The PDK used here is IHP SG13G2 with a modified .lib file: the timing, capacitance and power values were changed, while the .lef, .gds and wire RC files are unchanged. All results below are for the modified .lib, and differ from what the original PDK gives.

==> config.mk <==
export PLATFORM = ihp-sg13g2
export DESIGN_NAME = controller
export DESIGN_NICKNAME = d
export VERILOG_FILES = /design/src/rtl/controller.sv
export SDC_FILE = /design/constraint.sdc
export NUM_CORES = 1
export LEC_CHECK = 0
export ABC_AREA = 0
export ABC_CLOCK_PERIOD_IN_PS = 800
export BUFFER_PORTS_ARGS = -buffer_cell sg13g2_buf_4
export CAP_MARGIN = 20
export CORE_AREA = 35 35 98 101
export CTS_CLUSTER_SIZE = 4
export DETAILED_ROUTE_END_ITERATION = 6
export DIE_AREA = 0 0 133 136
export LIB_FILES = /design/modified/sg13g2_stdcell_typ_1p20V_25C.lib
export REMOVE_ABC_BUFFERS = 1
export SKIP_LAST_GASP = 1
export SYNTH_ARGS = -nofsm -noshare
export SYNTH_HDL_FRONTEND = slang
export SYNTH_SLANG_ARGS = --single-unit
export TNS_END_PERCENT = 50
==> constraint.sdc <==
create_clock -name clk -period 0.8 [get_ports clk]
set_input_delay 0.04 -clock clk [delete_from_list [all_inputs] [get_ports clk]]
set_output_delay 0.04 -clock clk [all_outputs]
set_load 0.02 [all_outputs]
==> src/rtl/controller.sv <==
// rtl/controller.sv - Microsequencer FSM driving the datapath and memory strobes
//
// Purpose: fetches an instruction byte through PR, decodes the opcode held in
//   the datapath IR, and sequences operand fetch, memory read/write, ALU
//   execute and halt. Memory accesses wait for mem_ack with no timeout.
// Ports:
//   clk, reset          - system clock, asynchronous active-low reset
//   ir_code[7:0]        - IR contents: [7:4] opcode, [3:0] modifier
//   flag_z              - datapath zero flag (used by JZ)
//   mem_ack             - memory handshake, valid only in memory states
//   mem_rd, mem_wr      - memory request strobes
//   load_*/inc_pr       - register load / increment strobes
//   *_2_data            - data bus drive enables (at most one high)
//   ar_on_addr, pr_on_addr - address bus source (at most one high)
//   sub_nadd, add_oprnd1_sel, add_oprnd2_sel - ALU controls
//   halted              - high while in HALT

module controller (
  input  logic       clk,
  input  logic       reset,
  input  logic [7:0] ir_code,
  input  logic       flag_z,
  input  logic       mem_ack,
  output logic       mem_rd,
  output logic       mem_wr,
  output logic       load_ar,
  output logic       ar_on_addr,
  output logic       ar_2_data,
  output logic       load_dr,
  output logic       dr_2_data,
  output logic       load_lsb_gr,
  output logic       load_msb_gr,
  output logic       gr_2_data,
  output logic       load_ar_2_pr,
  output logic       inc_pr,
  output logic       pr_2_data,
  output logic       pr_on_addr,
  output logic       load_ir,
  output logic       ir_2_data,
  output logic       sub_nadd,
  output logic [1:0] add_oprnd1_sel,
  output logic [1:0] add_oprnd2_sel,
  output logic       alu_2_data,
  output logic       flag_2_data,
  output logic       halted
);

  typedef enum logic [2:0] {
    S_FETCH  = 3'd0,
    S_DECODE = 3'd1,
    S_OPER   = 3'd2,
    S_MEMRD  = 3'd3,
    S_MEMWR  = 3'd4,
    S_EXEC   = 3'd5,
    S_HALT   = 3'd6
  } state_t;

  localparam logic [3:0] OP_NOP = 4'h0;
  localparam logic [3:0] OP_LDD = 4'h1;
  localparam logic [3:0] OP_STD = 4'h2;
  localparam logic [3:0] OP_ADD = 4'h3;
  localparam logic [3:0] OP_SUB = 4'h4;
  localparam logic [3:0] OP_MVG = 4'h5;
  localparam logic [3:0] OP_JMP = 4'h6;
  localparam logic [3:0] OP_JZ  = 4'h7;
  localparam logic [3:0] OP_HLT = 4'hF;

  localparam logic [1:0] SEL_DR = 2'b01;
  localparam logic [1:0] SEL_GR = 2'b10;

  state_t     state, state_nxt;
  logic [3:0] opcode;
  logic       mvg_msb;
  logic       unused_mod_bits;

  assign opcode          = ir_code[7:4];
  assign mvg_msb         = ir_code[0];
  assign unused_mod_bits = ^ir_code[3:1];

  always_ff @(posedge clk or negedge reset) begin
    if (!reset) begin
      state <= S_FETCH;
    end else begin
      state <= state_nxt;
    end
  end

  // Outputs are gated by reset so an in-flight access is dropped the moment
  // reset asserts, not at the next clock edge.
  always_comb begin
    state_nxt      = state;
    mem_rd         = 1'b0;
    mem_wr         = 1'b0;
    load_ar        = 1'b0;
    ar_on_addr     = 1'b0;
    ar_2_data      = 1'b0;
    load_dr        = 1'b0;
    dr_2_data      = 1'b0;
    load_lsb_gr    = 1'b0;
    load_msb_gr    = 1'b0;
    gr_2_data      = 1'b0;
    load_ar_2_pr   = 1'b0;
    inc_pr         = 1'b0;
    pr_2_data      = 1'b0;
    pr_on_addr     = 1'b0;
    load_ir        = 1'b0;
    ir_2_data      = 1'b0;
    sub_nadd       = 1'b0;
    add_oprnd1_sel = 2'b00;
    add_oprnd2_sel = 2'b00;
    alu_2_data     = 1'b0;
    flag_2_data    = 1'b0;
    halted         = 1'b0;

    if (reset) begin
      unique case (state)
        S_FETCH: begin
          pr_on_addr = 1'b1;
          mem_rd     = 1'b1;
          if (mem_ack) begin
            load_ir   = 1'b1;
            inc_pr    = 1'b1;
            state_nxt = S_DECODE;
          end
        end

        S_DECODE: begin
          case (opcode)
            OP_HLT:                         state_nxt = S_HALT;
            OP_ADD, OP_SUB, OP_MVG:         state_nxt = S_EXEC;
            OP_LDD, OP_STD, OP_JMP, OP_JZ:  state_nxt = S_OPER;
            default:                        state_nxt = S_FETCH;
          endcase
        end

        // Operand byte fetch: the byte is an address (LDD/STD) or a jump
        // target, so it always lands in AR or is steered into PR.
        S_OPER: begin
          pr_on_addr = 1'b1;
          mem_rd     = 1'b1;
          if (mem_ack) begin
            inc_pr = 1'b1;
            case (opcode)
              OP_LDD: begin
                load_ar   = 1'b1;
                state_nxt = S_MEMRD;
              end
              OP_STD: begin
                load_ar   = 1'b1;
                state_nxt = S_MEMWR;
              end
              OP_JMP: begin
                load_ar_2_pr = 1'b1;
                state_nxt    = S_FETCH;
              end
              OP_JZ: begin
                load_ar_2_pr = flag_z;
                state_nxt    = S_FETCH;
              end
              default: state_nxt = S_FETCH;
            endcase
          end
        end

        S_MEMRD: begin
          ar_on_addr = 1'b1;
          mem_rd     = 1'b1;
          if (mem_ack) begin
            load_dr   = 1'b1;
            state_nxt = S_FETCH;
          end
        end

        S_MEMWR: begin
          ar_on_addr = 1'b1;
          dr_2_data  = 1'b1;
          mem_wr     = 1'b1;
          if (mem_ack) begin
            state_nxt = S_FETCH;
          end
        end

        S_EXEC: begin
          case (opcode)
            OP_ADD, OP_SUB: begin
              add_oprnd1_sel = SEL_DR;
              add_oprnd2_sel = SEL_GR;
              sub_nadd       = (opcode == OP_SUB);
              alu_2_data     = 1'b1;
              load_dr        = 1'b1;
            end
            OP_MVG: begin
              dr_2_data   = 1'b1;
              load_lsb_gr = !mvg_msb;
              load_msb_gr = mvg_msb;
            end
            default: ;
          endcase
          state_nxt = S_FETCH;
        end

        S_HALT: begin
          halted = 1'b1;
        end

        default: state_nxt = S_FETCH;
      endcase
    end
  end

endmodule

==> ihp-sg13g2_excerpts/config.mk <==
# From ihp-sg13g2/config.mk (excerpt)
# A value set with ?= is a default, which the design's own settings replace.
export DONT_USE_CELLS += \
sg13g2_lgcp_1 \
sg13g2_sighold \
sg13g2_slgcp_1 \
sg13g2_dfrbp_2
export MIN_ROUTING_LAYER    ?= Metal2
export MAX_ROUTING_LAYER    ?= Metal5
==> ihp-sg13g2_excerpts/tech.lef <==
# From ihp-sg13g2/lef/sg13g2_tech.lef (excerpt)
LAYER Metal2
  TYPE ROUTING ;
  DIRECTION VERTICAL ;
  PITCH 0.48 ;
  WIDTH 0.20 ;
END Metal2
LAYER Metal3
  TYPE ROUTING ;
  DIRECTION HORIZONTAL ;
  PITCH 0.42 ;
  WIDTH 0.20 ;
END Metal3
LAYER Metal4
  TYPE ROUTING ;
  DIRECTION VERTICAL ;
  PITCH 0.48 ;
  WIDTH 0.20 ;
END Metal4
LAYER Metal5
  TYPE ROUTING ;
  DIRECTION HORIZONTAL ;
  PITCH 0.42 ;
  WIDTH 0.20 ;
END Metal5
# From ihp-sg13g2/lef/sg13g2_stdcell.lef (excerpt)
SITE CoreSite
  CLASS CORE ;
  SIZE 0.48 BY 3.78 ;
END CoreSite
==> ihp-sg13g2_excerpts/setRC.tcl <==
# From ihp-sg13g2/setRC.tcl (excerpt)
# Resistance in kohm and capacitance in pF, per um of wire. Final timing uses extracted values instead.
set_layer_rc -layer Metal2 -resistance 2.53519E-03 -capacitance 1.69121E-04
set_layer_rc -layer Metal3 -resistance 1.54329E-03 -capacitance 1.82832E-04
set_layer_rc -layer Metal4 -resistance 6.31424E-04 -capacitance 1.66454E-04
set_layer_rc -layer Metal5 -resistance 6.84051E-04 -capacitance 8.57431E-05
set_wire_rc -signal -resistance 2.07259E-03 -capacitance 1.73072E-04
set_wire_rc -clock -resistance 2.48603E-03 -capacitance 1.44812E-04
==> ihp-sg13g2_excerpts/modified/cells.lib <==
/* Modified .lib (not the original IHP SG13G2 values) */
/* An excerpt, not the whole library; the values are the modified ones that the flow read. It holds,
   for a selection of cell families, the type with the most total area after synthesis (run 1). Some
   cells of the worst setup path after synthesis (run 1) are included. Delay tables are given for
   some arcs of that path, cut to the rows and columns near its slews and loads. Of an arc's
   conditions, only those that set its delay on the path are kept. Further tables are examples, with
   their first few index points only. Everything else is left out. */
/* /design/modified/sg13g2_stdcell_typ_1p20V_25C.lib (modified) */
library (sg13g2_stdcell_typ_1p20V_25C) {
  delay_model : table_lookup;
  capacitive_load_unit (1,pf);
  leakage_power_unit : "1pW";
  time_unit : "1ns";
  voltage_unit : "1V";
  nom_voltage : 1.2;
  power_lut_template (POWER_7x7ds1) {
    variable_1 : input_transition_time;
    variable_2 : total_output_net_capacitance;
  }
  lu_table_template (TIMING_DELAY_7x7ds1) {
    variable_1 : input_net_transition;
    variable_2 : total_output_net_capacitance;
  }
  power_lut_template (passive_POWER_7x1ds1) {
    variable_1 : input_transition_time;
  }
  cell (sg13g2_a21o_1) {
    area : 12.7008;
    pin (X) {
      direction : "output";
      function : "((A1*A2)+B1)";
      max_capacitance : 0.3;
      timing () {
        related_pin : "B1";
        timing_sense : positive_unate;
        timing_type : combinational;
        when : "(A1 * !A2)";
        cell_rise (TIMING_DELAY_7x7ds1) {
          index_1 ("0.174, 0.3294");
          index_2 ("0.001, 0.0234, 0.039");
          values ( \
            "0.10279, 0.169463, 0.210717", \
            "0.13096, 0.202151, 0.243346" \
          );
        }
      }
    }
    pin (A1) {
      direction : "input";
      capacitance : 0.00304369;
    }
    pin (A2) {
      direction : "input";
      capacitance : 0.00314422;
    }
    pin (B1) {
      direction : "input";
      capacitance : 0.00294743;
    }
  }
  cell (sg13g2_a21oi_1) {
    area : 9.072;
    cell_leakage_power : 167.136;
    pin (Y) {
      direction : "output";
      function : "!((A1*A2)+B1)";
      max_capacitance : 0.3;
    }
    pin (A1) {
      direction : "input";
      capacitance : 0.00337559;
    }
    pin (A2) {
      direction : "input";
      capacitance : 0.00341543;
    }
    pin (B1) {
      direction : "input";
      capacitance : 0.00322368;
    }
  }
  cell (sg13g2_and2_1) {
    area : 9.072;
    cell_leakage_power : 194.03;
    pin (X) {
      direction : "output";
      function : "(A*B)";
      max_capacitance : 0.3;
      timing () {
        related_pin : "A";
        timing_sense : positive_unate;
        timing_type : combinational;
        cell_rise (TIMING_DELAY_7x7ds1) {
          index_1 ("0.0186, 0.0966");
          index_2 ("0.001, 0.0234");
          values ( \
            "0.0377896, 0.0769967", \
            "0.0561377, 0.0958996" \
          );
        }
      }
    }
    pin (A) {
      direction : "input";
      capacitance : 0.00216118;
    }
    pin (B) {
      direction : "input";
      capacitance : 0.0021557;
    }
  }
  cell (sg13g2_buf_1) {
    area : 7.2576;
    cell_leakage_power : 115.833;
    pin (X) {
      direction : "output";
      function : "A";
      max_capacitance : 0.3;
      internal_power () {
        related_pin : "A";
        rise_power (POWER_7x7ds1) {
          index_1 ("0.0186, 0.0966");
          index_2 ("0.001, 0.0234, 0.039");
          values ( \
            "0.00794304, 0.00851294, 0.00849831", \
            "0.00756584, 0.00803296, 0.00813971" \
          );
        }
      }
    }
    pin (A) {
      direction : "input";
      capacitance : 0.00183335;
    }
  }
  cell (sg13g2_buf_16) {
    area : 45.36;
    pin (X) {
      direction : "output";
      function : "A";
      max_capacitance : 4.8;
      timing () {
        related_pin : "A";
        timing_sense : positive_unate;
        timing_type : combinational;
        cell_rise (TIMING_DELAY_7x7ds1) {
          index_1 ("0.0186, 0.0966");
          index_2 ("0.001, 0.3744, 0.624");
          values ( \
            "0.0319027, 0.0740669, 0.0991817", \
            "0.0533577, 0.0962023, 0.121264" \
          );
        }
      }
    }
    pin (A) {
      direction : "input";
      capacitance : 0.0138104;
    }
  }
  cell (sg13g2_dfrbpq_1) {
    area : 48.9888;
    cell_leakage_power : 597.304;
    pin (Q) {
      direction : "output";
      function : "IQ";
      max_capacitance : 0.3;
      timing () {
        related_pin : "CLK";
        timing_sense : non_unate;
        timing_type : rising_edge;
        cell_rise (TIMING_DELAY_7x7ds1) {
          index_1 ("0.0186, 0.0966, 0.174");
          index_2 ("0.001, 0.0234");
          values ( \
            "0.134428, 0.190538", \
            "0.166739, 0.223344", \
            "0.188815, 0.245315" \
          );
        }
      }
    }
    pin (CLK) {
      direction : "input";
      capacitance : 0.00235423;
      internal_power () {
        rise_power (passive_POWER_7x1ds1) {
          index_1 ("0.0186, 0.0966");
          values ( \
            "0.0192214, 0.0185493" \
          );
        }
      }
    }
    pin (D) {
      direction : "input";
      capacitance : 0.00120668;
    }
    pin (RESET_B) {
      direction : "input";
      capacitance : 0.00432366;
    }
    ff (IQ,IQN) {
      clear : "RESET_B'";
      clocked_on : "CLK";
      next_state : "D";
    }
  }
  cell (sg13g2_inv_1) {
    area : 5.4432;
    cell_leakage_power : 58.593;
    pin (Y) {
      direction : "output";
      function : "!(A)";
      max_capacitance : 0.3;
      timing () {
        related_pin : "A";
        timing_sense : negative_unate;
        timing_type : combinational;
        cell_rise (TIMING_DELAY_7x7ds1) {
          index_1 ("0.0186, 0.0966");
          index_2 ("0.001, 0.0234");
          values ( \
            "0.0141896, 0.0585789", \
            "0.027485, 0.0878915" \
          );
        }
      }
    }
    pin (A) {
      direction : "input";
      capacitance : 0.00286745;
    }
  }
  cell (sg13g2_mux2_2) {
    area : 19.9584;
    cell_leakage_power : 414.451;
    pin (X) {
      direction : "output";
      function : "(!S*A0)+(S*A1)";
      max_capacitance : 0.6;
      timing () {
        related_pin : "A0";
        timing_sense : positive_unate;
        timing_type : combinational;
        cell_rise (TIMING_DELAY_7x7ds1) {
          index_1 ("0.0186, 0.0966");
          index_2 ("0.001, 0.0468, 0.078");
          values ( \
            "0.0576073, 0.107368, 0.135663", \
            "0.081721, 0.131768, 0.160017" \
          );
        }
      }
    }
    pin (A0) {
      direction : "input";
      capacitance : 0.0026612;
    }
    pin (A1) {
      direction : "input";
      capacitance : 0.00276026;
    }
    pin (S) {
      direction : "input";
      capacitance : 0.00484049;
    }
  }
  cell (sg13g2_nand2b_1) {
    area : 9.072;
    cell_leakage_power : 239.229;
    pin (Y) {
      direction : "output";
      function : "!(!A_N*B)";
      max_capacitance : 0.3;
    }
    pin (A_N) {
      direction : "input";
      capacitance : 0.00257851;
    }
    pin (B) {
      direction : "input";
      capacitance : 0.00347918;
    }
  }
  cell (sg13g2_nand4_1) {
    area : 10.8864;
    pin (Y) {
      direction : "output";
      function : "!(A*B*C*D)";
      max_capacitance : 0.3;
      timing () {
        related_pin : "D";
        timing_sense : negative_unate;
        timing_type : combinational;
        cell_fall (TIMING_DELAY_7x7ds1) {
          index_1 ("0.0186, 0.0966");
          index_2 ("0.001, 0.0234");
          values ( \
            "0.0555807, 0.174796", \
            "0.072892, 0.19429" \
          );
        }
      }
    }
    pin (A) {
      direction : "input";
      capacitance : 0.00330168;
    }
    pin (B) {
      direction : "input";
      capacitance : 0.00346189;
    }
    pin (C) {
      direction : "input";
      capacitance : 0.00348343;
    }
    pin (D) {
      direction : "input";
      capacitance : 0.00344924;
    }
  }
  cell (sg13g2_nor2_1) {
    area : 7.2576;
    cell_leakage_power : 82.0943;
    pin (Y) {
      direction : "output";
      function : "!(A+B)";
      max_capacitance : 0.3;
    }
    pin (A) {
      direction : "input";
      capacitance : 0.00273661;
    }
    pin (B) {
      direction : "input";
      capacitance : 0.00262715;
    }
  }
  cell (sg13g2_nor2b_2) {
    area : 12.7008;
    pin (Y) {
      direction : "output";
      function : "!(A+!B_N)";
      max_capacitance : 0.6;
      timing () {
        related_pin : "B_N";
        timing_sense : positive_unate;
        timing_type : combinational;
        cell_rise (TIMING_DELAY_7x7ds1) {
          index_1 ("0.0186, 0.0966, 0.174");
          index_2 ("0.001, 0.0468");
          values ( \
            "0.0746294, 0.203283", \
            "0.110755, 0.239521", \
            "0.134739, 0.264258" \
          );
        }
      }
    }
    pin (A) {
      direction : "input";
      capacitance : 0.00510449;
    }
    pin (B_N) {
      direction : "input";
      capacitance : 0.00241242;
    }
  }
  cell (sg13g2_o21ai_1) {
    area : 9.072;
    cell_leakage_power : 196.292;
    pin (Y) {
      direction : "output";
      function : "!((A1+A2)*B1)";
      max_capacitance : 0.3;
      timing () {
        related_pin : "A1";
        timing_sense : negative_unate;
        timing_type : combinational;
        cell_rise (TIMING_DELAY_7x7ds1) {
          index_1 ("0.0186, 0.0966");
          index_2 ("0.001, 0.0234");
          values ( \
            "0.0334207, 0.111813", \
            "0.0476741, 0.128016" \
          );
        }
      }
      internal_power () {
        related_pin : "B1";
        rise_power (POWER_7x7ds1) {
          index_1 ("0.0186, 0.0966, 0.174");
          index_2 ("0.001, 0.0234, 0.039");
          values ( \
            "0.00195054, 0.00254204, 0.00253326", \
            "0.0017739, 0.00227019, 0.00231508", \
            "0.00194467, 0.00210359, 0.00226063" \
          );
        }
      }
    }
    pin (A1) {
      direction : "input";
      capacitance : 0.0034727;
    }
    pin (A2) {
      direction : "input";
      capacitance : 0.00344082;
    }
    pin (B1) {
      direction : "input";
      capacitance : 0.00330592;
    }
  }
  cell (sg13g2_or4_1) {
    area : 14.5152;
    cell_leakage_power : 121.627;
    pin (X) {
      direction : "output";
      function : "(A+B+C+D)";
      max_capacitance : 0.3;
      timing () {
        related_pin : "A";
        timing_sense : positive_unate;
        timing_type : combinational;
        cell_rise (TIMING_DELAY_7x7ds1) {
          index_1 ("0.0186, 0.0966, 0.174");
          index_2 ("0.001, 0.0234");
          values ( \
            "0.0641725, 0.130331", \
            "0.105098, 0.171112", \
            "0.133379, 0.200566" \
          );
        }
      }
    }
    pin (A) {
      direction : "input";
      capacitance : 0.00209616;
    }
    pin (B) {
      direction : "input";
      capacitance : 0.00202269;
    }
    pin (C) {
      direction : "input";
      capacitance : 0.00199616;
    }
    pin (D) {
      direction : "input";
      capacitance : 0.00192965;
    }
  }
  cell (sg13g2_tielo) {
    area : 7.2576;
    cell_leakage_power : 116.274;
    pin (L_LO) {
      direction : "output";
      function : "0";
    }
  }
  cell (sg13g2_xnor2_1) {
    area : 14.5152;
    cell_leakage_power : 338.895;
    pin (Y) {
      direction : "output";
      function : "!(A^B)";
      max_capacitance : 0.3;
      timing () {
        related_pin : "A";
        timing_sense : non_unate;
        timing_type : combinational;
        cell_rise (TIMING_DELAY_7x7ds1) {
          index_1 ("0.0186, 0.0966, 0.174");
          index_2 ("0.001, 0.0234");
          values ( \
            "0.0473246, 0.162181", \
            "0.0712859, 0.190167", \
            "0.0861711, 0.214339" \
          );
        }
      }
    }
    pin (A) {
      direction : "input";
      capacitance : 0.00455365;
    }
    pin (B) {
      direction : "input";
      capacitance : 0.00412153;
    }
  }
}
The following results are with the modified .lib, not the original.
Word-level counts from Yosys, hierarchy flattened. Memories as Yosys holds them, arrays and structs flattened. Index checks and enable logic that the tools add are counted.

Logic and storage cells: 78. Output and inout port bits: 24. Memories: 1. Bits in writable memories: 0. Latch bits: 0. Memory bits (read-only): 48. Register bits after elaboration: 3.

Memory list: (no name shown) (words 16, width 3, rd ports 1, clocked after memory_dff 0, write ports 0, RTL line 128) `case (opcode)`.

Shift-type cells: 0. Divide/modulo/power cells: 0. Multipliers: 0. Equal/unequal tests: 16. $lt $le $gt $ge: 0. Reduce and logical (&&, ||, !) cells: 8. Mux-type cells: 51. Add/subtract/negate cells: 0. Bitwise operators: 1.

Operators by type and width (number): two-way mux 1 bit (40); == test 4 x 3 -> 1 bit, second input constant (4); case mux 3 bit (5 select lines) (1); == test 3 bit, second input constant (3); two-way mux 3 bit (3); == test 4 x 2 -> 1 bit, second input constant (2); OR reduction 2 bit (4); == test 3 x 2 -> 1 bit, second input constant (2); two-way mux 2 bit (3); case mux 1 bit (2 select lines) (3); case mux 3 bit (2 select lines) (1); AND reduction 5 bit (1); == test 4 x 1 -> 1 bit, second input constant (1); inequality test 2 bit, second input constant (2); == test 3 x 1 -> 1 bit, second input constant (1); zero test 3 bit (1); OR reduction 3 bit (1); inequality test 2 x 1 -> 1 bit, second input constant (1); zero test 1 bit (1); NOT 1 bit (1).

Longest topological paths before layout. Gate-level depths: netlist (run 1).

Word-level depth: 6. Gate-level depth with buffers: 6. Depth with buffers taken out: 5.

Worst setup path before layout (run 1). Ideal clock, no wire load.

Path kind: reg2out. Start: register state[2]. End: output load_dr. Slack: -15 ps. Data arrival time: 775 ps. Buffers on the path: 1. Cell stages (with the launch flop): 6. Path through: dfrbpq_1 buf_16 nor2b_2 nand4_1 a21oi_1 a21o_1.

Cells in the longest elaborated chain, start to end: 3.

RTL lines: start, declared (RTL line 71) `state_t state, state_nxt;`; start signal, assigned (RTL line 84) `state <= state_nxt;`; == test 3 bit / == test 3 x 2 -> 1 bit (equally long branches) (RTL line 116) `unique case (state)`; case mux 1 bit (2 select lines) (*) (RTL line 116); two-way mux 1 bit (*) (RTL line 115) `if (reset) begin`; end, declared (RTL line 29) `output logic load_dr,`.

Mark *: on every way between the ends. The rest lies on a longest branch, timed or not.

Worst setup path after layout (run 1).
Start: register state[2]. End: register state[0].

Cells in the longest elaborated chain, start to end: 4.

RTL lines (RTL line): == test 3 bit / == test 3 x 2 -> 1 bit (equally long branches) (116); OR reduction 2 bit (no line); inequality test 2 x 1 -> 1 bit (no line); AND reduction 5 bit (no line).

Parallel ways exist; a longest one is shown, timed or not. A chain may end at the register's enable or synchronous reset.

The excerpt's cells in the synthesized netlist (run 1).
Cells by type: dfrbpq_1 (number 3, total area 147.0 µm²); buf_1 (number 10, total area 72.6 µm²); o21ai_1 (number 7, total area 63.5 µm²); nor2_1 (number 8, total area 58.1 µm²); nand2b_1 (number 6, total area 54.4 µm²); a21oi_1 (number 5, total area 45.4 µm²); buf_16 (number 1, total area 45.4 µm²); and2_1 (number 4, total area 36.3 µm²); xnor2_1 (number 2, total area 29.0 µm²); inv_1 (number 5, total area 27.2 µm²); mux2_2 (number 1, total area 20.0 µm²); or4_1 (number 1, total area 14.5 µm²); a21o_1 (number 1, total area 12.7 µm²); nor2b_2 (number 1, total area 12.7 µm²); nand4_1 (number 1, total area 10.9 µm²); tielo (number 1, total area 7.3 µm²); other types (13) (number 27, total area 283.0 µm²); all cells (number 84, total area 939.8 µm²).

Worst setup path after synthesis (run 1), arc by arc. Ideal clock, no wire load.

Path kind: reg2out. Clock arrival at the launching flip-flop: 0.0000 ns.

Arc by arc: dfrbpq_1 (arc CLK->Q, edge in and out rise->rise, slew at the input 0.0000 ns, load capacitance 0.0140 pF, arc delay 0.1593 ns, output arrival 0.1593 ns); buf_16 (arc A->X, edge in and out rise->rise, slew at the input 0.0578 ns, load capacitance 0.0291 pF, arc delay 0.0459 ns, output arrival 0.2052 ns); nor2b_2 (arc B_N->Y, edge in and out rise->rise, slew at the input 0.0131 ns, load capacitance 0.0057 pF, arc delay 0.0852 ns, output arrival 0.2904 ns); nand4_1 (arc D->Y, edge in and out rise->fall, slew at the input 0.0402 ns, load capacitance 0.0079 pF, arc delay 0.0974 ns, output arrival 0.3878 ns); a21oi_1 (arc B1->Y, edge in and out fall->rise, slew at the input 0.0837 ns, load capacitance 0.0267 pF, arc delay 0.2154 ns, output arrival 0.6032 ns); a21o_1 (arc B1->X, edge in and out rise->rise, slew at the input 0.2335 ns, load capacitance 0.0200 pF, arc delay 0.1716 ns, output arrival 0.7748 ns).

Data arrival time: 0.7748 ns. Data required time: 0.7600 ns. Slack: -0.0148 ns.

The following results are with the modified .lib, not the original.
==> results.json, run 1 <==
{
  "min_path_type": "in -> reg",
  "largestRegisters": "state: 3 flops",
  "drv_fanout": 0,
  "antenna_cells": 0,
  "combPwrFrac": 0.516,
  "antenna_found_initial": 0,
  "rrSetupSlack_ns": 0.06,
  "syn_area_um2": 939.9,
  "clockPowerShare": 0.116,
  "gp_congestion": 0.4856,
  "synth-compound-area-share": 0.1524,
  "ys_warn_count": 1,
  "dpl_cell_area_um2": 1256,
  "finish.instance_area_um2": 1314,
  "start_util": 0.2471,
  "internal_power_w": 0.001090,
  "areaGrowthSynthToFinish_pct": 39.77,
  "syn_avg_cell_area_um2": 11.19,
  "rsz0062_at_grt": "no",
  "cts_sinks": 3,
  "cp_data_required_time_ns": 0.76,
  "cp_max_fo": 4,
  "dieWidth_um": 133,
  "critPathArrivalTime_ns": 0.71,
  "numPortBuffers": 25,
  "p_switching_w": 0.0004435,
  "slew_headroom": 0.9280,
  "skew_ns": 0.0009320,
  "ys_types": 29,
  "status": "completed",
  "drc": 0,
  "antenna_left": 0,
  "dp_hpwl_um": 2591,
  "cts_hold_buffers": 0,
  "detail_route.wl_per_cell_um": 24.77,
  "whs_ns": 0.1664,
  "startpoint_type": "flip-flop",
  "drv_slew": 0,
  "criticalPathCategory": "reg -> reg",
  "synthCells": 84,
  "grt_max_degree": 8,
  "htree_levels": 1,
  "max_freq_mhz": 1345,
  "timing.final.crit_share": 0.9295,
  "dp_slack_ns": 0.06502,
  "leakage_nw": 309.3,
  "fp.coreArea_um2": 3803,
  "ir_drop_v": 0.003839,
  "endpoint_kind": "flip-flop",
  "vias": 575,
  "synthMuxAreaShare": 0.02124,
  "fin_crit_ns": 0.7436,
  "seq_power_share": 0.368,
  "cts_buffers": 3,
  "synthFlopType": "dfrbpq_1",
  "dieArea_um2": 18090,
  "synth-simple-area-share": 0.4209,
  "drive_gt1_frac": 0.3051,
  "ios": 36,
  "totalWireLength_um": 2923,
  "via_per_inst": 4.873,
  "grt_usage": 0.02142,
  "setup_viol": 0,
  "synth_xor_area_frac": 0.03089,
  "cap_violations": 0,
  "grt_pass1_wl_um": 4089,
  "overflow": 0,
  "regMostFlops": "state",
  "num_rows": 16,
  "power_density_nw_per_um2": 1168,
  "synth_comb_area_leader": "simple AND/OR/NAND/NOR gates",
  "p_sw_frac": 0.2891,
  "grt_pass1_vias": 591,
  "ys_ff_latch": 3,
  "clk_pin_slew_ns": 0.02,
  "first_pass_iters": 4,
  "worstMarginPinSlew_ns": 0.1804,
  "drt-initial-drc-count": 11,
  "clk_latency_ns": 0.07,
  "yosysSeqAreaShare": 0.1564,
  "fin_nets": 131,
  "largest_reg_flops": 3,
  "ctsLongestPathBuffers": 2,
  "fin_ws_ns": 0.05639,
  "finalPower_w": 0.001534,
  "tritoncts": "done",
  "root_buffer": "buf_2",
  "hold_viol": 0,
  "tapCellCount": 0,
  "die_y_um": 136
}
-- kinds of logic (layout without fill, tap and decap cells) --
| logic type | after synthesis | after routing |
|---|---|---|
| other cells | 1 | 7 |
| buf+inv | 19 | 47 |
| compound gates | 15 | 15 |
| flops | 3 | 3 |
| simple gates | 43 | 43 |
| mux | 1 | 1 |
| xor+xnor | 2 | 2 |
-- area by class of cell --
type                            instances  area, µm²
Clock buffer                            4      36.29
Fill cell                             271       2489
Inverter                                5      27.22
Multi-Input combinational cell         61      591.5
Sequential cell                         3      148.8
Tie cell                                7      50.80
Timing Repair Buffer                   38      459.0
-- metrics by stage --
step / util / cells / TNS (ns)
after global routing: 0.3454 / 118 / 0
final: 0.3454 / 118 / 0
after detailed placement: 0.3302 / 112 / 0
after floorplan: - / 76 / -0.5455
after CTS: 0.3397 / 116 / 0
after global placement: 0.3302 / 112 / 0
-- power groups by stage --
stage	sequential [W]	combinational (W)	clock (W)
6_report	0.000565	0.000792	0.000177
4_1_cts	0.000558	0.000779	0.000180
3_3_place_gp	0.000554	0.000772	0
2_1_floorplan	0.000597	0.000406	0
5_1_grt	0.000571	0.000856	0.000189
3_5_place_dp	0.000559	0.000776	0
-- timing repair --
item,CTS,global route
gates resized for setup,0,3
setup endpoints to repair,1,5
setup buffers,0,2
pin swaps,1,2
-- layer usage --
metal   global-route usage  vias up  wire length, µm
Metal1                   -      330                -
Metal2             0.05426      241             1680
Metal3             0.03381        4             1230
Metal4                   0        0               13
Metal5                   0        -                0
-- layout by cell type, fill, tap and decap left out, types with 4 or more instances in the layout --
cell	count
nor3_1	4
o21ai_1	7
inv_1	5
nand2b_1	6
nand2_1	7
a21oi_1	5
buf_1	12
and2_1	4
tielo	7
buf_4	25
buf_2	5
nor2_1	7
-- Yosys cell counts (all sizes together), types with 3 or more instances --
| cell type | n | area share |
|---|---|---|
| nand2b | 7 | 0.073 |
| nor2b | 4 | 0.042 |
| nor3 | 5 | 0.056 |
| o21ai | 7 | 0.068 |
| inv | 5 | 0.029 |
| nor2 | 8 | 0.062 |
| nand2 | 7 | 0.054 |
| a21oi | 5 | 0.048 |
| and2 | 4 | 0.039 |
| buf | 14 | 0.18 |
| dfrbpq | 3 | 0.16 |
-- path summary, 6_finish.rpt --
kind / startpoint / endpoint / cells after the start
max reg2reg: state[2]$_DFFE_PN0P_ / state[0]$_DFFE_PN0P_ / 5
min: reset / state[1]$_DFFE_PN0P_ / 5
min reg2reg: state[2]$_DFFE_PN0P_ / state[2]$_DFFE_PN0P_ / 2
max in group asynchronous: reset / state[2]$_DFFE_PN0P_ / 2
max: state[2]$_DFFE_PN0P_ / state[0]$_DFFE_PN0P_ / 5
min in group asynchronous: reset / state[0]$_DFFE_PN0P_ / 2
-- worst max-delay path, cell delays in order, from the launching register on --
cell and delay, ns:
dfrbpq_2 0.16, nand2b_2 0.08, or4_1 0.17, nor3_2 0.09
a21oi_1 0.05, a22oi_1 0.08
Power figures use the tool's default switching activity.
==> inputs of run 2 (changes only) <==
--- a/config.mk
+++ b/config.mk
@@ -10,6 +10,7 @@
 export BUFFER_PORTS_ARGS = -buffer_cell sg13g2_buf_4
 export CAP_MARGIN = 20
 export CORE_AREA = 35 35 98 101
+export CTS_BUF_LIST = sg13g2_buf_4 sg13g2_buf_8
 export CTS_CLUSTER_SIZE = 4
 export DETAILED_ROUTE_END_ITERATION = 6
 export DIE_AREA = 0 0 133 136
The following results are with the modified .lib, not the original.
==> run 2 against run 1 <==
Effect of this change:
- non-clock buffer count stayed put
- clock power increased by 34%
- via count rose by 1.6%
- critical path depth unchanged
- routed wire length shrank 1.5%
- sequential cell count did not move
- register-to-register slack about the same
- die area is the same
- clock skew about the same
- sequential power about the same
- largest power group unchanged
==> results.json, run 2 (synthesis results as in run 1) <==
{
  "hold_viol": 0,
  "cts_hold_buffers": 0,
  "drv_fanout": 0,
  "seq_power_share": 0.353,
  "overflow": 0,
  "totalWireLength_um": 2878,
  "drive_gt1_frac": 0.2966,
  "reg2reg_from": "state[2]$_DFFE_PN0P_",
  "first_pass_iters": 4,
  "power_density_nw_per_um2": 1200,
  "finish.instance_area_um2": 1326,
  "layout_common_cells": "buf_4, buf_1",
  "tritoncts": "done",
  "whs_ns": 0.1553,
  "max_freq_mhz": 1332,
  "skew_ns": 0.0006324,
  "startpoint_type": "flip-flop",
  "critPathArrivalTime_ns": 0.71,
  "vias": 584,
  "dp_hpwl_um": 2591,
  "endpoint": "load_ar",
  "metal2_length_um": 1600,
  "final_cell_count_no_fill": 118,
  "final_common_cell": "buf_4",
  "timing.final.crit_share": 0.9384,
  "min_path_type": "in -> async",
  "fp.coreArea_um2": 3803,
  "crit_start": "state[2]$_DFFE_PN0P_",
  "p_sw_frac": 0.2777,
  "regMostFlops": "state",
  "antenna_left": 0,
  "cp_max_fo": 4,
  "ios": 36,
  "cap_violations": 0,
  "antenna_cells": 0,
  "die_y_um": 136,
  "grt_usage": 0.02125,
  "clk_latency_ns": 0.08,
  "antenna_found_initial": 0,
  "internal_power_w": 0.001149,
  "status": "completed",
  "areaGrowthSynthToFinish_pct": 41.12,
  "htree_levels": 1,
  "metal3WireLength_um": 1226,
  "dieArea_um2": 18090,
  "leakage_nw": 307.3,
  "combPwrFrac": 0.497,
  "slew_headroom": 0.9283,
  "dieWidth_um": 133,
  "num_rows": 16,
  "drt-initial-drc-count": 23,
  "reg2regPathDepth": 5,
  "endpoint_kind": "primary output",
  "worstMarginPinSlew_ns": 0.1798,
  "wl_metal4_um": 50,
  "clk_pin_slew_ns": 0.01,
  "rsz0062_at_grt": "yes",
  "drc": 0,
  "cts_buffers": 3,
  "setup_viol": 0,
  "detail_route.wl_per_cell_um": 24.39,
  "largestRegisters": "state: 3 flops",
  "grt_pass1_vias": 591,
  "fin_nets": 131,
  "drv_slew": 0,
  "rrSetupSlack_ns": 0.06,
  "grt_pass1_wl_um": 4082,
  "criticalPathCategory": "reg -> out",
  "ir_drop_v": 0.003849,
  "p_switching_w": 0.0004420,
  "cts_sinks": 3,
  "rr_endpoint": "state[0]$_DFFE_PN0P_",
  "start_util": 0.2471,
  "ctsLongestPathBuffers": 2,
  "fin_ws_ns": 0.04931,
  "dp_slack_ns": 0.06502,
  "fin_crit_ns": 0.7507,
  "largest_reg_flops": 3,
  "root_buffer": "buf_4",
  "placed_cells": 112,
  "grt_max_degree": 8,
  "tapCellCount": 0,
  "cp_data_required_time_ns": 0.76,
  "gp_congestion": 0.4856,
  "numPortBuffers": 25,
  "clockPowerShare": 0.149,
  "via_per_inst": 4.949,
  "dpl_cell_area_um2": 1256
}
-- run 2: changes by cell type in the layout (fill, tap and decap cells not counted) --
cell	delta
inv_1	+1
buf_4	+3
buf_2	-4
-- run 2: layout make-up --
type                    instances  area [µm²]
fillers                       272        2477
multi-input cells              61       591.5
repair buffers                 38       459.0
flip-flops and latches          3       148.8
tie cells                       7       50.80
clock buffers                   3       43.55
inverters                       5       27.22
clock inverters                 1       5.443
-- run 2: power by group through the flow --
stage | clock, W | sequential (W) | combinational (W)
after floorplan | 0 | 0.000597 | 0.000406
after global placement | 0 | 0.000554 | 0.000772
after detailed placement | 0 | 0.000559 | 0.000776
after CTS | 0.000242 | 0.000558 | 0.000779
after global routing | 0.000251 | 0.000571 | 0.000856
final | 0.000238 | 0.000562 | 0.000792
-- run 2: worst max-delay path, stage by stage, from the launching register on --
cell	delay (ns)
dfrbpq_2	0.16
nand2b_2	0.08
or4_1	0.17
buf_1	0.05
nor3_1	0.10
buf_4	0.07
-- run 2: metal layers --
layer / GRT usage / part of all wire
Metal2: 0.05350 / 0.56
Metal3: 0.03381 / 0.43
Metal4: 0 / 0.017
Metal5: 0 / 0
-- run 2: worst min-delay path by stage --
stage	from	end	slack, ns	cells past startpoint
after detailed placement	ir_code[0]	load_lsb_gr	0.19	3
after global placement	ir_code[0]	load_lsb_gr	0.19	3
after CTS	reset	state[1]$_DFFE_PN0P_	0.15	5
final	reset	state[0]$_DFFE_PN0P_	0.16	2
after global routing	reset	state[2]$_DFFE_PN0P_	0.17	2
after floorplan	reset	state[0]$_DFFE_PN0P_	0.12	0
-- run 2: metrics by stage --
step                total power, W  setup TNS (ns)    util
floorplan                 0.001003         -0.5455       -
finish                    0.001591               0  0.3488
global route              0.001677       -0.005398  0.3488
global placement          0.001326               0  0.3302
detailed placement        0.001335               0  0.3302
CTS                       0.001579               0  0.3430
-- run 2: repair_timing --
action / CTS / global route
setup buffers: 0 / 2
endpoints found under the setup margin: 2 / 6
pin swaps: 1 / 2
endpoints found under the hold margin: 0 / 0
resized for setup: 0 / 3
==> inputs of run 3 (changes only) <==
--- a/config.mk
+++ b/config.mk
@@ -9,12 +9,15 @@
 export ABC_CLOCK_PERIOD_IN_PS = 800
 export BUFFER_PORTS_ARGS = -buffer_cell sg13g2_buf_4
 export CAP_MARGIN = 20
+export CELL_PAD_IN_SITES_DETAIL_PLACEMENT = 1
+export CELL_PAD_IN_SITES_GLOBAL_PLACEMENT = 1
 export CORE_AREA = 35 35 98 101
 export CTS_BUF_LIST = sg13g2_buf_4 sg13g2_buf_8
 export CTS_CLUSTER_SIZE = 4
 export DETAILED_ROUTE_END_ITERATION = 6
 export DIE_AREA = 0 0 133 136
 export LIB_FILES = /design/modified/sg13g2_stdcell_typ_1p20V_25C.lib
+export PLACE_DENSITY = 0.73
 export REMOVE_ABC_BUFFERS = 1
 export SKIP_LAST_GASP = 1
 export SYNTH_ARGS = -nofsm -noshare
The following results are with the modified .lib, not the original.
==> run 3 against run 2 <==
Effect of this change:
- critical path type unchanged
- cell count unchanged
- routed wire length up 13%
- core utilization increased by 0.14 points
- hold slack improved by 0.014 ns
- largest cell class unchanged
==> results.json, run 3 (synthesis results as in run 1) <==
{
  "drv_slew": 0,
  "start_util": 0.2471,
  "largest_reg_flops": 3,
  "timing.final.crit_share": 0.9551,
  "clk_latency_ns": 0.08,
  "cp_data_required_time_ns": 0.76,
  "cp_slowest_cell": "or3_1",
  "hold_viol": 0,
  "vias": 610,
  "critPathArrivalTime_ns": 0.72,
  "cp_slowest_stage_delay_ns": 0.18,
  "cts_hold_buffers": 0,
  "max_freq_mhz": 1309,
  "drv_fanout": 0,
  "fin_nets": 131,
  "endpoint_kind": "primary output",
  "areaGrowthSynthToFinish_pct": 41.70,
  "root_buffer": "buf_4",
  "slew_headroom": 0.9450,
  "antenna_cells": 0,
  "fin_tns_setup_ns": 0,
  "regMostFlops": "state",
  "setup_viol": 0,
  "grt_usage": 0.02385,
  "grt_max_degree": 9,
  "dp_slack_ns": 0.06502,
  "worstMarginPinSlew_ns": 0.1378,
  "detail_route.wl_per_cell_um": 27.63,
  "criticalPathCategory": "reg -> out",
  "rsz0062_at_grt": "yes",
  "grt_pass1_vias": 676,
  "fin_crit_ns": 0.7641,
  "overflow": 0,
  "dp_hpwl_um": 2828,
  "clk_pin_slew_ns": 0.02,
  "leakage_nw": 282.8,
  "fp.coreArea_um2": 3803,
  "die_y_um": 136,
  "numPortBuffers": 25,
  "startpoint_type": "flip-flop",
  "power_density_nw_per_um2": 1204,
  "totalWireLength_um": 3260,
  "layout_common_cells": "buf_4, buf_1",
  "cp_max_fo": 4,
  "fin_ws_ns": 0.03590,
  "grt_pass1_wl_um": 4615,
  "cts_buffers": 3,
  "cts_sinks": 3,
  "drive_gt1_frac": 0.3051,
  "gp_congestion": 0.4952,
  "ctsLongestPathBuffers": 2,
  "placed_cells": 111,
  "crit_chain": "nor2b_2 -> nand4_1 -> or3_1 -> nor2_1 -> buf_4",
  "via_per_inst": 5.169,
  "tapCellCount": 0,
  "drc": 0,
  "dieWidth_um": 133,
  "num_rows": 16,
  "dieArea_um2": 18090,
  "antenna_left": 0,
  "ios": 36,
  "first_pass_iters": 5,
  "status": "completed",
  "tritoncts": "done",
  "cp_top_family": "simple AND/OR/NAND/NOR gates",
  "antenna_found_initial": 0,
  "crit_buf_inv": 1,
  "final_common_cell": "buf_4",
  "final_cell_count_no_fill": 118,
  "htree_levels": 1,
  "largestRegisters": "state: 3 flops",
  "min_path_type": "in -> async",
  "skew_ns": 0.001085,
  "cap_violations": 0,
  "drt-initial-drc-count": 19,
  "ir_drop_v": 0.003913
}
## run 3: changes by cell type in the layout (fill, tap and decap cells not counted)
cell     change
a21oi_2      +1
a21oi_1      -1
## run 3: final cells by class
type                    count  area (µm²)
clock inverters             1       5.443
repair buffers             38       459.0
multi-input cells          61       596.9
inverters                   5       27.22
fillers                   313        2471
clock buffers               3       43.55
tie cells                   7       50.80
flip-flops and latches      3       148.8
## run 3: routing by layer
layer	track usage	part of all wire	wire length (µm)	up-vias
Metal1	-	-	-	330
Metal2	0.06212	0.58	1899	273
Metal3	0.03635	0.40	1292	7
Metal4	0	0.021	68	0
Metal5	0	0	0	-
## run 3: where the power goes
part           internal, W  switching, W
Clock             0.000194     0.0000532
Sequential        0.000522     0.0000356
Combinational     0.000430      0.000369
## run 3: stage by stage
stage          area (µm²)    util  hold slack, ns  power, W
2_1_floorplan       812.9       -          0.1234  0.001003
3_3_place_gp         1250  0.3287          0.1922  0.001329
3_5_place_dp         1250  0.3287          0.1947  0.001347
4_1_cts              1306  0.3435          0.1636  0.001600
5_1_grt              1332  0.3502          0.1805  0.001709
6_report             1332  0.3502          0.1688  0.001604
## run 3: path summary, 6_finish.rpt
check	startpoint	to	slack [ns]	depth (start not counted)
min in group clk	ir_code[4]	state[1]$_DFFE_PN0P_	0.17	5
max reg2reg	state[2]$_DFFE_PN0P_	state[0]$_DFFE_PN0P_	0.06	5
min	reset	state[0]$_DFFE_PN0P_	0.17	2
max in group asynchronous	reset	state[1]$_DFFE_PN0P_	0.61	2
max	state[2]$_DFFE_PN0P_	load_msb_gr	0.04	5
min reg2reg	state[2]$_DFFE_PN0P_	state[2]$_DFFE_PN0P_	0.27	1
## run 3: repair_timing
item | in CTS | in global routing
pin swaps | 2 | 1
gates resized for setup | 0 | 3
endpoints found under the setup margin | 3 | 9
setup buffers | 1 | 2
